## src/rtl/ifq_pkg.sv

```systemverilog
// Shared types, default sizes and sizing helpers for the instruction fetch queue.
package ifq_pkg;

    typedef enum logic [1:0] {
        IDLE  = 2'd0,
        FETCH = 2'd1,
        PAUSE = 2'd2
    } ifq_state_e;

    localparam int IFQ_ADDR_W = 32;
    localparam int IFQ_INST_W = 32;
    localparam int IFQ_DEPTH  = 4;

    function automatic int pc_step(input int inst_w);
        return inst_w / 8;
    endfunction

    localparam int PC_STEP = pc_step(IFQ_INST_W);

    // Counters must hold the value DEPTH itself, hence the extra bit.
    function automatic int cnt_w(input int depth);
        return $clog2(depth) + 1;
    endfunction

endpackage

```

## src/rtl/ifq_fifo.sv

```systemverilog
// Synchronous FIFO with flush, full/empty/count; storage is left unreset, only pointers and count are.
module ifq_fifo
    import ifq_pkg::*;
#(
    parameter int WIDTH = 32,
    parameter int DEPTH = 4
) (
    input  logic                    clk,
    input  logic                    rst_n,
    input  logic                    push_i,
    input  logic                    pop_i,
    input  logic                    flush_i,
    input  logic [WIDTH-1:0]        wdata_i,
    output logic [WIDTH-1:0]        rdata_o,
    output logic                    full_o,
    output logic                    empty_o,
    output logic [cnt_w(DEPTH)-1:0] count_o
);

    localparam int AW = $clog2(DEPTH);
    localparam int CW = cnt_w(DEPTH);

    logic [WIDTH-1:0] mem_q [DEPTH];
    logic [AW-1:0]    wr_ptr_q, wr_ptr_d;
    logic [AW-1:0]    rd_ptr_q, rd_ptr_d;
    logic [CW-1:0]    count_q, count_d;
    logic             do_push, do_pop;

    assign empty_o = (count_q == '0);
    assign full_o  = (count_q == CW'(DEPTH));
    assign count_o = count_q;
    assign rdata_o = mem_q[rd_ptr_q];

    assign do_pop  = pop_i && !empty_o && !flush_i;
    assign do_push = push_i && (!full_o || do_pop) && !flush_i;

    always_comb begin
        wr_ptr_d = wr_ptr_q;
        rd_ptr_d = rd_ptr_q;
        count_d  = count_q;
        if (flush_i) begin
            wr_ptr_d = '0;
            rd_ptr_d = '0;
            count_d  = '0;
        end else begin
            if (do_push) wr_ptr_d = wr_ptr_q + AW'(1);
            if (do_pop)  rd_ptr_d = rd_ptr_q + AW'(1);
            count_d = count_q + CW'(do_push) - CW'(do_pop);
        end
    end

    always_ff @(posedge clk or negedge rst_n) begin
        if (!rst_n) begin
            wr_ptr_q <= '0;
            rd_ptr_q <= '0;
            count_q  <= '0;
        end else begin
            wr_ptr_q <= wr_ptr_d;
            rd_ptr_q <= rd_ptr_d;
            count_q  <= count_d;
        end
    end

    always_ff @(posedge clk) begin
        if (do_push) mem_q[wr_ptr_q] <= wdata_i;
    end

endmodule

```

## src/rtl/inst_fetch_queue.sv

```systemverilog
// Instruction fetch front end: credit-limited sequential PC requests, in-order response queue, redirect with stale discard.
// Optional IFQ_BYPASS_EN: a response arriving at an empty queue is presented to decode in the same cycle.
module inst_fetch_queue
    import ifq_pkg::*;
#(
    parameter int                ADDR_W   = IFQ_ADDR_W,
    parameter int                INST_W   = IFQ_INST_W,
    parameter int                DEPTH    = IFQ_DEPTH,
    parameter logic [ADDR_W-1:0] RESET_PC = '0
) (
    input  logic              clk,
    input  logic              reset,
    input  logic              fetch_en,
    output logic              mem_req,
    output logic [ADDR_W-1:0] mem_addr,
    input  logic              mem_gnt,
    input  logic              mem_rvalid,
    input  logic [INST_W-1:0] mem_rdata,
    input  logic              redirect_valid,
    input  logic [ADDR_W-1:0] redirect_pc,
    output logic              inst_valid,
    output logic [INST_W-1:0] inst,
    output logic [ADDR_W-1:0] inst_pc,
    input  logic              inst_ready
);

    localparam int                CW   = cnt_w(DEPTH);
    localparam int                QW   = ADDR_W + INST_W;
    localparam logic [ADDR_W-1:0] STEP = ADDR_W'(pc_step(INST_W));

    ifq_state_e        state_q, state_d;
    logic [ADDR_W-1:0] pc_q, pc_d;
    logic [CW-1:0]     discard_q, discard_d;
    logic [QW-1:0]     last_q;

    logic              grant, rsp_ok, rsp_keep, bypass;
    logic              q_push, q_pop, q_full, q_empty;
    logic              tag_full, tag_empty;
    logic [CW-1:0]     q_count, inflight, inflight_next;
    logic [QW-1:0]     q_rdata, out_word;
    logic [ADDR_W-1:0] tag_pc;

    // Credit rule: every outstanding request already owns a queue slot, so the queue cannot overflow.
    assign mem_req  = (state_q == FETCH) && fetch_en &&
                      (({1'b0, q_count} + {1'b0, inflight}) < (CW+1)'(DEPTH));
    assign mem_addr = pc_q;
    assign grant    = mem_req && mem_gnt;

    // A response with nothing outstanding is a protocol error and is ignored.
    assign rsp_ok        = mem_rvalid && !tag_empty;
    assign rsp_keep      = rsp_ok && (discard_q == '0) && !redirect_valid;
    assign inflight_next = inflight + CW'(grant) - CW'(rsp_ok);

`ifdef IFQ_BYPASS_EN
    assign bypass = q_empty && rsp_keep;
`else
    assign bypass = 1'b0;
`endif

    assign inst_valid        = !q_empty || bypass;
    assign out_word          = !q_empty ? q_rdata : (bypass ? {tag_pc, mem_rdata} : last_q);
    assign {inst_pc, inst}   = out_word;
    assign q_pop             = !q_empty && inst_ready && !redirect_valid;
    assign q_push            = rsp_keep && !(bypass && inst_ready);

    ifq_fifo #(.WIDTH(ADDR_W), .DEPTH(DEPTH)) u_tag_fifo (
        .clk     (clk),
        .rst_n   (reset),
        .push_i  (grant),
        .pop_i   (rsp_ok),
        .flush_i (1'b0),
        .wdata_i (pc_q),
        .rdata_o (tag_pc),
        .full_o  (tag_full),
        .empty_o (tag_empty),
        .count_o (inflight)
    );

    ifq_fifo #(.WIDTH(QW), .DEPTH(DEPTH)) u_data_fifo (
        .clk     (clk),
        .rst_n   (reset),
        .push_i  (q_push),
        .pop_i   (q_pop),
        .flush_i (redirect_valid),
        .wdata_i ({tag_pc, mem_rdata}),
        .rdata_o (q_rdata),
        .full_o  (q_full),
        .empty_o (q_empty),
        .count_o (q_count)
    );

    always_comb begin
        state_d = state_q;
        case (state_q)
            IDLE:    state_d = FETCH;
            FETCH:   if (!fetch_en) state_d = PAUSE;
            PAUSE:   if (fetch_en) state_d = FETCH;
            default: state_d = IDLE;
        endcase
    end

    // Redirect wins: everything still outstanding after this cycle is stale and must be dropped.
    always_comb begin
        pc_d      = pc_q;
        discard_d = discard_q;
        if (redirect_valid) begin
            pc_d      = redirect_pc;
            discard_d = inflight_next;
        end else begin
            if (grant) pc_d = pc_q + STEP;
            if (rsp_ok && (discard_q != '0)) discard_d = discard_q - CW'(1);
        end
    end

    always_ff @(posedge clk or negedge reset) begin
        if (!reset) begin
            state_q   <= IDLE;
            pc_q      <= RESET_PC;
            discard_q <= '0;
            last_q    <= '0;
        end else begin
            state_q   <= state_d;
            pc_q      <= pc_d;
            discard_q <= discard_d;
            if (inst_valid) last_q <= out_word;
        end
    end

    a_rvalid_with_inflight: assert property (@(posedge clk) disable iff (!reset)
        !(mem_rvalid && tag_empty));
    a_no_queue_overflow: assert property (@(posedge clk) disable iff (!reset)
        !(q_push && q_full && !q_pop));
    a_no_tag_overflow: assert property (@(posedge clk) disable iff (!reset)
        !(grant && tag_full));

endmodule

```

## config.mk

```make
export PLATFORM = ihp-sg13g2
export DESIGN_NAME = inst_fetch_queue
export DESIGN_NICKNAME = d
export VERILOG_FILES = /design/src/rtl/ifq_pkg.sv /design/src/rtl/ifq_fifo.sv /design/src/rtl/inst_fetch_queue.sv
export SDC_FILE = /design/constraint.sdc
export NUM_CORES = 1
export LEC_CHECK = 0
export ABC_AREA = 1
export BUFFER_PORTS_ARGS = -buffer_cell sg13g2_buf_2
export CAP_MARGIN = 20
export CORE_ASPECT_RATIO = 0.7
export CORE_MARGIN = 25
export CORE_UTILIZATION = 53
export CTS_CLUSTER_SIZE = 5
export DETAILED_ROUTE_END_ITERATION = 16
export PLACE_DENSITY = 0.83
export SYNTH_ARGS = -nofsm -noshare
export SYNTH_HDL_FRONTEND = slang
export SYNTH_SLANG_ARGS = --single-unit
```

## constraint.sdc

```tcl
create_clock -name clk -period 3.9 [get_ports clk]
set_clock_uncertainty 0.15 [all_clocks]
set_input_delay 0.585 -clock clk [delete_from_list [all_inputs] [get_ports clk]]
set_output_delay 0.585 -clock clk [all_outputs]
set_load 0.005 [all_outputs]
```

# Yosys cells after proc, flatten, opt, wreduce, memory -nomap -nowiden
# Memory sizes are Yosys's and may differ from the RTL's.
# Cells that the tools add are included.
# W data, S select, Z words.
word_totals:
  ramBits: 384
  n_memories: 2
  in_bits: 71
  word_cells: 81
  rom_bits: 0
  latch_bits: 0
  output_inout_bits: 98
  reg_bits: 115
memory_table:
  columns: ["memory", "words", "word_bits", "rd", "rd_clocked_by_memory_dff", "write_ports", "line_no", "source"]
  rows:
  - ["u_data_fifo.mem_q", 4, 64, 1, 0, 1, "ifq_fifo.sv:23", "logic [WIDTH-1:0] mem_q [DEPTH];"]
  - ["u_tag_fifo.mem_q", 4, 32, 1, 0, 1, "ifq_fifo.sv:23", null]
classes:
  add_sub_neg: 13
  order_cmp: 1
  bitwise: 0
  n_reduce_logical: 32
  div: 0
  n_eq_ne: 6
  mul: 0
  mux: 17
  shift: 0
op_table:
  columns: ["cell", "n"]
  rows:
  - ["$mux W32", 2]
  - ["$mux W64", 1]
  - ["$add A32 B3 Y32 const B", 1]
  - ["$logic_and A1 B1 Y1", 15]
  - ["$mux W2", 6]
  - ["$add A3 B1 Y3", 3]
  - ["$logic_not A3 Y1", 3]
  - ["$mux W3", 3]
  - ["$sub A3 B1 Y3", 3]
  - ["$add A2 B1 Y2 const B", 4]
  - ["$reduce_bool A2 Y1", 4]
  - ["$eq A3 B3 Y1 const B", 2]
  - ["$pmux W2 S3", 1]
  - ["$logic_not A1 Y1", 5]
  - ["$add A3 B3 Y4", 1]
  - ["$lt A4 B3 Y1 const B", 1]
  - ["$mux W1", 4]
  - ["$ne A2 B2 Y1 const B", 2]
  - ["$reduce_bool A3 Y1", 1]
  - ["$sub A3 B1 Y3 const B", 1]
  - ["$eq A2 B1 Y1 const B", 1]
  - ["$eq A2 B2 Y1 const B", 1]
  - ["$logic_not A2 Y1", 1]
  - ["$logic_or A1 B1 Y1", 2]
  - ["$reduce_and A2 Y1", 1]

# Depth between registers and ports, before layout
# Gate-level depths: netlist of the first run.
logic_depth:
  word_depth: 12
  mapped_depth: 20
  ltp_nobuf: 14

# Hierarchy
# Synthesis of the first run repeated with hierarchy kept, for this count alone.
hier_totals:
  cells_unflattened: 2450
  area_unflattened_um2: 43769.5
modules_own_cells:
  columns: ["module", "seq_area_each_um2", "cells_each", "area_per_inst_um2", "instances"]
  rows:
  - ["ifq_fifo at u_data_fifo", 12884.1, 1312, 23002.4, 1]
  - ["ifq_fifo at u_tag_fifo", 6613.5, 682, 11416.8, 1]
  - ["inst_fetch_queue", 4947.9, 456, 9350.3, 1]

# Least setup slack after synthesis of the first run
# OpenSTA, ideal clock, no wires.
synth_path:
  kind: "reg-to-reg"
  startpoint: "reg pc_q[2], in the netlist mem_addr[2]"
  endpoint: "reg pc_q[31], in the netlist mem_addr[31]"
  setup_ns: 0.119
  synth_period_minus_slack_ns: 2.378
  n_path_buf: 6
  path_slack_ns: 1.522
  arrival_ns: 2.109
  path_stages_with_launch: 21
  cell_sequence: "dfrbpq_1 buf_16 nand3_1 buf_4 nor3_2 nand4_1 buf_4 nor3_2 nand4_1 buf_4 nor3_2 nand4_1 buf_4 nor3_2 nand4_1 buf_4 nor3_2 nand3_1 nand2_2 nand3_1 nand2_1"
synth_between:
  elab_chain_cells: 3
synth_lines:
  columns: ["element", "line_no", "source"]
  rows:
  - ["start, declared", "inst_fetch_queue.sv:32", "logic [ADDR_W-1:0] pc_q, pc_d;"]
  - ["start signal, assigned", "inst_fetch_queue.sv:123", "pc_q <= pc_d;"]
  - ["$add A32 B3 Y32", "inst_fetch_queue.sv:110", "if (grant) pc_d = pc_q + STEP;"]
  - ["$mux W32", "inst_fetch_queue.sv:110", null]
  - ["$mux W32", "inst_fetch_queue.sv:106", "if (redirect_valid) begin"]
# No other way between the ends. The select of a mux whose other input is x is not followed.
# A chain may end at the register's enable or synchronous reset.

# Worst setup path in the final report of the first run
# Ends and elaborated chain as after synthesis.

==> impl_results.md, run 1 <==
- Routed vias: 19.5k
- Reg2reg end: mem_addr[31]
- Worst Reg2Reg Path Length in Cells: 15
- CP max stage cell: nand4_1
- CTS clk-pin slew, worst paths: 0.02 ns
- Hold Crit Start: u_tag_fifo.mem_q[0][11]
- Largest net degree at the start of global routing: 17
- Hold depth: 2
- Clock sink count: 499
- Post-CTS sizing: 0
- CP cell instances: nand3_1 -> nor3_2 -> nand4_1 -> nor3_2 -> nand4_1 -> buf_1 -> nor3_2 -> nand4_1 -> nor3_2 -> nand4_1 -> nor3_2 -> nand3_1 -> nand2_2 -> nand3_1 -> nand2_1
- Max clock buf depth: 3
- N_diodes: 0
- Fmax: 0.306 GHz
- Final Hold Viols: 0
- # hold bufs at CTS: 0
- Initial Util: 0.542
- Core ar.: 77,400 µm²
- CTS Buf Count: 117
- Most common cell after layout, fill and taps aside: dfrbpq_1
- DRT Pass-1 Iters: 5
- Final WS setup: 0.637 ns
- Die Area: 110,000 µm²
- Max IR drop VDD: 31.3 mV
- Worst skew pair latency: 0.34 ns
- Final Max Tran Viols: 0
- Sum Neg Setup Slack: 0 ns
- Worst setup EP type: register
- Cell Pwr Density: 389 nW/µm²
- WL final: 85,900 µm
- Worst slew pin tran: 0.507 ns
- Crit Path Class: register to register
- H-tree level count: 4
- Synth cell types: 24
- Drc violations: 0
- Die width: 386 µm
- Die height: 285 µm
- Hold EP: u_tag_fifo.mem_q[0][11]
- CP max stage delay: 0.31 ns
- Commonest cells after routing, fill and taps aside: dfrbpq_1 (499), o21ai_1 (414), tiehi (384)
- WP data arrival: 3.33 ns
- Fin crit share: 0.837
- Leakage: 1990 nW
- Slew headroom: 0.798
- CP required: 3.97 ns
- Port bufs: 168
- Place WS: 0.728 ns
- Failing checks: max-fanout violations
- Detailed placement HPWL: 63,300 µm
- YS warnings: 1
- CTS root buffer: buf_16
- WL per Instance: 27.1 µm
- RR Startpoint: mem_addr[2]
- Final number of setup-violating endpoints: 0
- MaxCap Viol Count: 0
- Vias in the first global route: 19.5k
- Overall Global Routing Usage: 0.0998
- Post-layout net count: 3,232
- Pins over their fanout limit: 1
- Area growth, synth to finish: 24.6%
- Mean post-synth cell area: 17.1 µm²
- Cell area after synthesis: 42,000 µm²
- Ports: 169
- 1st-iter DRT viols: 1,282
- Vias per cell: 6.13
- Unrepaired setup endpoints after global routing: false
- Total global routing overflow: 0
- CP most frequent cell: nor3_2
- Cells after Synth: 2,458
- Outcome: finished, violations left
- Postcts setup bufs: 0
- First-pass GRT wire length: 134,000 µm
- Synthesis-stage register bit count: 499
- Worst reg2reg setup slack: 0.64 ns
- Initial antenna violation count: 0
- CTS tree: done
- Final GP Congestion: 0.476
- Tapcell count: 0
- Fraction of layout cells with a size suffix above 1: 0.0993
- Routed Antenna Nets: 0
- Crit path launch type: register
- Worst hold path type: register to register
- Sequential area share after synthesis: 0.583
- Worst-path fanout max: 7
- Std cell rows: 61
- Period minus WS final: 3.26 ns
## per-layer routing
metal	wire, µm	vias up	part of all wire	global-route usage
Metal1	-	9677	-	-
Metal2	47600	9082	0.55	0.264
Metal3	34000	696	0.40	0.145
Metal4	4290	2	0.050	0.00284
Metal5	5	-	0.000058	0
## synth_stat cells, drive strengths merged
cell    instances  share of area
a21o           64          0.019
a21oi         303          0.066
a221oi          1        0.00035
a22oi          58          0.015
buf           229          0.042
dfrbpq        499           0.58
inv           187          0.025
mux2          128          0.055
nand2         353          0.061
nand2b          6         0.0013
nand3          29         0.0063
nand4           6         0.0016
nor2          148          0.026
nor2b           1        0.00022
nor3           13         0.0037
o21ai         414          0.090
tiehi           1        0.00017
xnor2          14         0.0048
xor2            4         0.0014
## worst max-delay path by stage
stage,startpoint,to,slack [ns],cells after the start
6_report,mem_addr[2],mem_addr[31],0.64,15
5_1_grt,mem_addr[2],mem_addr[31],0.27,15
4_1_cts,mem_addr[2],mem_addr[31],0.68,15
2_1_floorplan,mem_addr[2],mem_addr[31],1.52,20
3_5_place_dp,mem_addr[2],mem_addr[31],0.73,15
3_3_place_gp,mem_addr[2],mem_addr[31],0.95,15
## sequential cells by signal, summed over array words and instances, names as in the netlist
name and count:
u_data_fifo.count_o 3, discard_q 3, u_data_fifo.wr_ptr_q 2, mem_addr 32, u_data_fifo.rd_ptr_q 2, last_q 64
u_tag_fifo.count_o 3, u_tag_fifo.mem_q 128, u_data_fifo.mem_q 256, state_q 2, u_tag_fifo.wr_ptr_q 2, u_tag_fifo.rd_ptr_q 2
## area by class of cell
type | count | area [µm²]
fill | 3386 | 25100
sequential | 499 | 24400
multi-input combinational | 1542 | 14700
clock buffer | 129 | 5850
timing repair buffer | 430 | 3450
tie | 384 | 2790
inverter | 187 | 1030
clock inverter | 1 | 5.44
## per-stage QoR
stage,cells,util,area (µm²),power [mW],hold slack [ns]
6_report,3172,0.676,52300,20.3,0.136
5_1_grt,3172,0.676,52300,21.2,0.143
4_1_cts,3172,0.676,52300,20.4,0.138
3_5_place_dp,3042,0.600,46400,13.7,0.131
3_3_place_gp,3042,0.600,46400,13.4,0.127
2_1_floorplan,2841,-,44700,12.1,0.118
## critical path, delay by kind of cell (launching register included)
| family | cells | cell delay, ns |
|---|---|---|
| flops | 1 | 0.25 |
| buf+inv | 1 | 0.16 |
| simple gates | 14 | 2.59 |
## cells by family (layout without fill, tap and decap cells)
family,after synthesis,in the layout,share of synthesized area
AO/OA/AOI/OAI,840,840,0.190
other,1,384,0.000173
flip-flops,499,499,0.583
XOR/XNOR,18,18,0.00623
AND/OR/NAND/NOR,556,556,0.0998
multiplexers,128,128,0.0554
buffers and inverters,416,747,0.0661
## report_power, final
group	internal, mW	switching [mW]
Sequential	8.98	0.545
Clock	4.78	1.86
Combinational	1.73	2.44
No activity file was read; power rests on OpenSTA's default activity.
==> run 2, diff against run 1 <==
--- a/config.mk
+++ b/config.mk
@@ -13,7 +13,7 @@
 export CORE_UTILIZATION = 53
 export CTS_CLUSTER_SIZE = 5
 export DETAILED_ROUTE_END_ITERATION = 16
-export PLACE_DENSITY = 0.83
+export PLACE_DENSITY = 0.86
 export SYNTH_ARGS = -nofsm -noshare
 export SYNTH_HDL_FRONTEND = slang
 export SYNTH_SLANG_ARGS = --single-unit
==> constraint.sdc (replaced) <==
create_clock -name clk -period 3 [get_ports clk]
set_clock_uncertainty 0.15 [all_clocks]
set_input_delay 0.45 -clock clk [delete_from_list [all_inputs] [get_ports clk]]
set_output_delay 0.45 -clock clk [all_outputs]
set_load 0.005 [all_outputs]
==> run 2 against run 1 <==
Effect of this change:
- the flow still finishes with violations (max-fanout violations)
- count of clock-buffer cells in the layout unchanged
- cell count up 1.2%
- non-clock buffer count up 38
- flip-flop and latch count unchanged
- critical path type unchanged
- critical endpoint unchanged
- largest power group unchanged
==> impl_results.md, run 2 (same netlist as run 1, synthesis figures left out) <==
- Outcome: finished, violations left
- Failing checks: max-fanout violations
- N_diodes: 0 (unchanged)
- Max clock buf depth: 3 (unchanged)
- H-tree level count: 4 (unchanged)
- Sw frac: 0.238 (-0.000501)
- First-pass GRT wire length: 136,000 µm (+1.6%)
- WP data arrival: 2.89 ns (-0.44 ns)
- Clock power frac: 0.328 (+0.002)
- Fillers: 3,367 (-0.56%)
- Placed Area: 46,800 µm² (+0.82%)
- Most common cell after layout, fill and taps aside: dfrbpq_1
- Worst skew pair latency: 0.33 ns (about the same)
- Worst slew pin tran: 0.710 ns (+0.203 ns)
- Pins over their fanout limit: 1 (unchanged)
- Final Hold Viols: 0 (unchanged)
- CTS Buf Count: 117 (unchanged)
- Area growth, synth to finish: 25.8%
- MaxCap Viol Count: 0 (unchanged)
- Total global routing overflow: 0 (unchanged)
- Final number of setup-violating endpoints: 0 (unchanged)
- Vias in the first global route: 19.5k (-0.021%)
- Max reg flops: 256 (unchanged)
- Post-layout net count: 3,270 (+1.2%)
- Comb pwr share: 0.205 (about the same)
- Die height: 285 µm (unchanged)
- Fin crit share: 0.944 (+0.107)
- Crit path launch type: register
- Psw: 6.30 mW (+30%)
- Die width: 386 µm (unchanged)
- WL per Instance: 27.2 µm (+0.61%)
- DRT Pass-1 Iters: 5 (unchanged)
- Drc violations: 0 (unchanged)
- Fin area: 52,800 µm² (+0.93%)
- Leakage: 1960 nW (-1.3%)
- Detailed placement HPWL: 63,600 µm (+0.49%)
- CP required: 3.06 ns (-0.91 ns)
- Pint: 20.2 mW (+30%)
- Tapcell count: 0 (unchanged)
- Sum Neg Setup Slack: 0 ns (unchanged)
- Commonest cells after routing, fill and taps aside: dfrbpq_1 (498), o21ai_1 (414), tiehi (384)
- Vias per cell: 6.08 (-0.93%)
- CTS clk-pin slew, worst paths: 0.02 ns (about the same)
- Fmax: 0.353 GHz (+15%)
- Worst-path fanout max: 4 (-3)
- Worst hold path type: input pin to register
- Overall Global Routing Usage: 0.102 (+0.00172)
- Crit Path Class: register to register
- Initial Util: 0.542 (unchanged)
- Routed Antenna Nets: 0 (unchanged)
- Place WS: 0.176 ns (-0.552 ns)
- 1st-iter DRT viols: 1,182 (-7.8%)
- Max IR drop VDD: 9.95 mV (-68%)
- Die Area: 110,000 µm² (unchanged)
- Period minus WS final: 2.83 ns (-0.432 ns)
- Worst setup EP type: register
- Cell Pwr Density: 501 nW/µm² (+29%)
- Routed vias: 19.5k (+0.25%)
- WL final: 87,500 µm (+1.8%)
- Final GP Congestion: 0.488 (+2.5%)
- Slew headroom: 0.717 (-0.0809)
- Largest net degree at the start of global routing: 17 (unchanged)
- Ports: 169 (unchanged)
- Final Max Tran Viols: 0 (unchanged)
- Core ar.: 77,400 µm² (unchanged)
- CTS root buffer: buf_16
- Port bufs: 168 (unchanged)
- Largest registers: u_data_fifo.mem_q (256), u_tag_fifo.mem_q (128), last_q (64)
- Fin util: 0.682 (+0.00631)
- Std cell rows: 61 (unchanged)
- Clock sink count: 499 (unchanged)
- Fraction of layout cells with a size suffix above 1: 0.108 (+0.00910)
- Sequential Power Share: 0.468 (about the same)
- Final WS setup: 0.169 ns (-0.468 ns)
- Most flop-heavy register: u_data_fifo.mem_q
- CTS tree: done
- # hold bufs at CTS: 0 (unchanged)
- Initial antenna violation count: 0 (unchanged)
-- run 2: cell count changes in the layout (fill, tap and decap cells not counted) --
cell      change
buf_2        +19
buf_8         +9
buf_1         +6
buf_4         +4
dfrbpq_1      -1
dfrbpq_2      +1
-- run 2: metrics by stage --
stage                     hold WS, ns  std cells  power (mW)
final                           0.107       3210        26.5
after global routing           0.0715       3210        27.5
after CTS                      0.0584       3197        26.5
after detailed placement        0.131       3067        17.8
after global placement          0.127       3067        17.4
after floorplan                 0.118       2841        15.8
-- run 2: power by group through the flow --
stage | Combinational, mW | Sequential, mW | Clock [mW]
after floorplan | 3.61 | 12.1 | 0
after detailed placement | 5.35 | 12.4 | 0
final | 5.41 | 12.4 | 8.67
after CTS | 5.46 | 12.4 | 8.70
after global placement | 5.13 | 12.3 | 0
after global routing | 6.04 | 12.5 | 8.98
-- run 2: path summary, 6_finish.rpt --
| kind | startpoint | to | slack, ns | cells after the start |
|---|---|---|---|---|
| setup / recovery | mem_addr[3] | mem_addr[31] | 0.17 | 16 |
| hold / removal | fetch_en | state_q[1] | 0.11 | 2 |
| setup reg to reg | mem_addr[3] | mem_addr[31] | 0.17 | 16 |
| hold reg to reg | u_tag_fifo.mem_q[2][13] | u_tag_fifo.mem_q[2][13] | 0.14 | 2 |
| max in group asynchronous | reset | u_tag_fifo.rd_ptr_q[0] | 1.66 | 4 |
| min in group asynchronous | reset | discard_q[0] | 0.25 | 1 |
-- run 2: per-layer routing --
metal   wire length [µm]  vias to the layer above  part of all wire  global-route usage
Metal5                24                        -           0.00027                   0
Metal4              3870                        3             0.044             0.00203
Metal3             34900                      675              0.40               0.148
Metal2             48700                     9082              0.56               0.268
Metal1                 -                     9746                 -                   -
-- run 2: area by class of cell --
class                      instances  area (µm²)  area share
multi-input combinational       1542       14700       0.279
clock buffer                     129        5850       0.111
clock inverter                     1        5.44    0.000103
timing repair buffer             468        3930      0.0745
inverter                         187        1030      0.0195
tie                              384        2790      0.0528
sequential                       499       24400       0.463
-- run 2: repair_timing --
| item | in CTS | in global routing |
|---|---|---|
| setup endpoints to repair | 0 | 6 |
| setup buffers | 0 | 13 |
| resized for setup | 0 | 1 |
-- run 2: worst max-delay path, cell delays in order (launching register included) --
cell      delay, ns
dfrbpq_1       0.22
nand3_1        0.18
nor3_2         0.18
nand4_1        0.16
buf_2          0.12
nor3_2         0.14
nand4_1        0.16
buf_4          0.12
nor3_2         0.16
nand4_1        0.21
nor3_2         0.20
nand4_1        0.21
nor3_2         0.16
nand3_1        0.16
nand2_2        0.06
nand3_1        0.08
nand2_1        0.05
==> run 3, diff against run 2 <==
--- a/config.mk
+++ b/config.mk
@@ -5,7 +5,6 @@
 export SDC_FILE = /design/constraint.sdc
 export NUM_CORES = 1
 export LEC_CHECK = 0
-export ABC_AREA = 1
 export BUFFER_PORTS_ARGS = -buffer_cell sg13g2_buf_2
 export CAP_MARGIN = 20
 export CORE_ASPECT_RATIO = 0.7
@@ -13,6 +12,7 @@
 export CORE_UTILIZATION = 53
 export CTS_CLUSTER_SIZE = 5
 export DETAILED_ROUTE_END_ITERATION = 16
+export MAX_ROUTING_LAYER = Metal4
 export PLACE_DENSITY = 0.86
 export SYNTH_ARGS = -nofsm -noshare
 export SYNTH_HDL_FRONTEND = slang
==> run 3 against run 2 <==
Effect of this change:
- the run still ends with max-fanout violations unresolved
- non-clock buffer count down 116
- flip-flop and latch count unchanged
- final area down 2.1%
- synthesized cell count down 38%
- critical endpoint is now inst_pc[26]
- largest cell class unchanged
- largest power group unchanged
==> impl_results.md, run 3 <==
- Outcome: finished, violations left
- Failing checks: max-fanout violations
- Synth cell types: 41 (+71%)
- Total global routing overflow: 0 (unchanged)
- Vias per cell: 6.30 (+3.7%)
- Die width: 391 µm (+1.2%)
- Max IR drop VDD: 5.69 mV (-43%)
- Most flop-heavy register: u_data_fifo.mem_q
- Sum Neg Setup Slack: 0 ns (unchanged)
- CP max stage delay: 0.31 ns (+0.09 ns)
- Detailed placement HPWL: 55,700 µm (-12%)
- YS warnings: 1 (unchanged)
- Initial antenna violation count: 0 (unchanged)
- Final WS setup: 0.494 ns (+0.325 ns)
- Pint: 20.4 mW (+1.1%)
- Clock power frac: 0.340 (+0.012)
- Sw frac: 0.197 (-0.0410)
- Max clock buf depth: 3 (unchanged)
- Most common cell after layout, fill and taps aside: mux2_1
- Worst-path fanout max: 8 (+4)
- CTS clk-pin slew, worst paths: 0.02 ns (about the same)
- Metal4 routed WL: 2010 µm (-48%)
- Cell Pwr Density: 491 nW/µm² (-2.0%)
- Postcts setup bufs: 0 (unchanged)
- Psw: 5.00 mW (-21%)
- CP top delay family: buffers and inverters
- Drc violations: 0 (unchanged)
- Largest registers: u_data_fifo.mem_q (256), u_tag_fifo.mem_q (128), last_q (64)
- Final number of setup-violating endpoints: 0 (unchanged)
- Most frequent cell after synthesis: mux2_1
- MaxCap Viol Count: 0 (unchanged)
- Worst slew pin tran: 0.520 ns (-0.190 ns)
- Die Area: 113,000 µm² (+2.4%)
- Std cell rows: 62 (+1.6%)
- Routed wl Metal3: 32,100 µm (-7.8%)
- Mean post-synth cell area: 28.1 µm² (+65%)
- H-tree level count: 4 (unchanged)
- CP cell instances: or3_1 -> buf_2 -> buf_1 -> buf_1 -> mux2_1 -> buf_2
- Leakage: 2220 nW (+13%)
- Period minus WS final: 2.51 ns (-0.325 ns)
- Overall Global Routing Usage: 0.118 (+0.0168)
- Final GP Congestion: 0.614 (+26%)
- Area growth, synth to finish: 19.8%
- Pins over their fanout limit: 1 (unchanged)
- CP max stage cell: or3_1
- WL final: 76,100 µm (-13%)
- Top FF cell, synth: dfrbpq_1
- Synthesis-stage register bit count: 499 (unchanged)
- Comb pwr share: 0.186 (-0.019)
- Slew headroom: 0.792 (+0.0757)
- Commonest cells after routing, fill and taps aside: mux2_1 (517), dfrbpq_1 (499), tiehi (384)
- Routed Antenna Nets: 0 (unchanged)
- Fillers: 3,282 (-2.5%)
- Clock sink count: 499 (unchanged)
- DR top layer: Metal4
- Worst skew pair latency: 0.33 ns (about the same)
- Multi-input gate area: 15,600 µm² (+6.1%)
- Final Max Tran Viols: 0 (unchanged)
- DRT Pass-1 Iters: 5 (unchanged)
- Yosys top cell area share: 0.566 (-0.0162)
- CTS root buffer: buf_16
- WP data arrival: 1.91 ns (-0.98 ns)
- Core ar.: 79,800 µm² (+3.1%)
- Port bufs: 168 (unchanged)
- Place WS: 0.603 ns (+0.427 ns)
- # hold bufs at CTS: 0 (unchanged)
- N_diodes: 0 (unchanged)
- Worst setup EP type: primary output
- Sequential area share after synthesis: 0.566 (-0.0162)
- Tapcell count: 0 (unchanged)
- Die height: 289 µm (+1.2%)
- Worst hold path type: input pin to register
- Cells after Synth: 1,534 (-38%)
- Ports: 169 (unchanged)
- Dominant cells by area after synthesis: dfrbpq_1 (57%), mux2_1 (22%), mux4_1 (8.5%), buf_16 (2.7%), buf_8 (2.2%)
- Cell area after synthesis: 43,200 µm² (+2.9%)
- Crit path launch type: register
- First-pass GRT wire length: 115,000 µm (-15%)
- CTS tree: done
- Fraction of layout cells with a size suffix above 1: 0.146 (+0.0381)
- Post-CTS sizing: 0 (unchanged)
- Area leader, netlist: dfrbpq_1
- 1st-iter DRT viols: 838 (-29%)
- FF/Latch Area: 24,400 µm² (about the same)
- Fmax: 0.399 GHz (+13%)
- Final Hold Viols: 0 (unchanged)
- WL per Instance: 34.0 µm (+25%)
- Bufs and invs on worst path: 4 (+2)
- Sequential Power Share: 0.475 (+0.007)
- Vias in the first global route: 15.4k (-21%)
- Commonest cells in the netlist: mux2_1 (517), dfrbpq_1 (499), mux4_1 (96), buf_1 (43), nand2_1 (42)
- Largest net degree at the start of global routing: 17 (unchanged)
- Routed vias: 14.1k (-28%)
- DRT Metal2 WL: 42,000 µm (-14%)
- Fin crit share: 0.835 (-0.108)
- Max reg flops: 256 (unchanged)
- Post-layout net count: 2,299 (-30%)
- CP required: 2.40 ns (-0.66 ns)
- Unrepaired setup endpoints after global routing: false
- Initial Util: 0.541 (-0.00126)
- CTS Buf Count: 117 (unchanged)
- Crit Path Class: register to primary output
## run 3: kinds of logic after synthesis
kind of cell           count (synthesis)  synth area share
XOR/XNOR                              31            0.0104
flip-flops                           499             0.566
buffers and inverters                172            0.0711
multiplexers                         617             0.304
AND/OR/NAND/NOR                      167            0.0377
other                                  1          0.000168
AO/OA/AOI/OAI                         47            0.0103
## run 3: power groups by stage
stage	Combinational, mW	Clock, mW	Sequential, mW
2_1_floorplan	3.71	0	11.8
3_3_place_gp	4.56	0	12.0
3_5_place_dp	4.69	0	12.1
4_1_cts	4.75	8.67	12.1
5_1_grt	5.08	8.94	12.2
6_report	4.72	8.63	12.1
## run 3: final timing paths
kind / cells after the start / slack (ns) / startpoint / endpoint
setup / recovery: 6 / 0.49 / u_data_fifo.count_o[0] / inst_pc[26]
setup reg to reg: 7 / 0.79 / u_tag_fifo.count_o[1] / u_data_fifo.mem_q[1][18]
min in group asynchronous: 1 / 0.25 / reset / last_q[29]
hold / removal: 2 / 0.10 / fetch_en / state_q[1]
max in group asynchronous: 4 / 1.67 / reset / mem_addr[22]
hold reg to reg: 1 / 0.16 / u_tag_fifo.mem_q[3][18] / u_tag_fifo.mem_q[3][18]
## run 3: through the flow
step                      hold WS, ns  total power [mW]  instance area [µm²]  cells   util
final                           0.104              25.4                51700   2239  0.648
after global routing           0.0687              26.2                51700   2239  0.648
after floorplan                 0.148              15.5                45900   1917      -
after global placement          0.158              16.6                45800   2109  0.575
after detailed placement        0.159              16.8                45800   2109  0.575
after CTS                      0.0619              25.5                51700   2239  0.648
## run 3: cell type report
type | instances | share of cell area
repair buffers | 352 | 0.0562
flip-flops and latches | 499 | 0.473
clock inverters | 1 | 0.000105
clock buffers | 129 | 0.113
multi-input cells | 862 | 0.302
inverters | 12 | 0.00126
tie cells | 384 | 0.0539
## run 3: per-layer routing
metal | up-vias | global-route usage
Metal1 | 7107 | -
Metal2 | 6689 | 0.218
Metal3 | 311 | 0.132
Metal4 | 0 | 0.00136
Metal5 | - | -
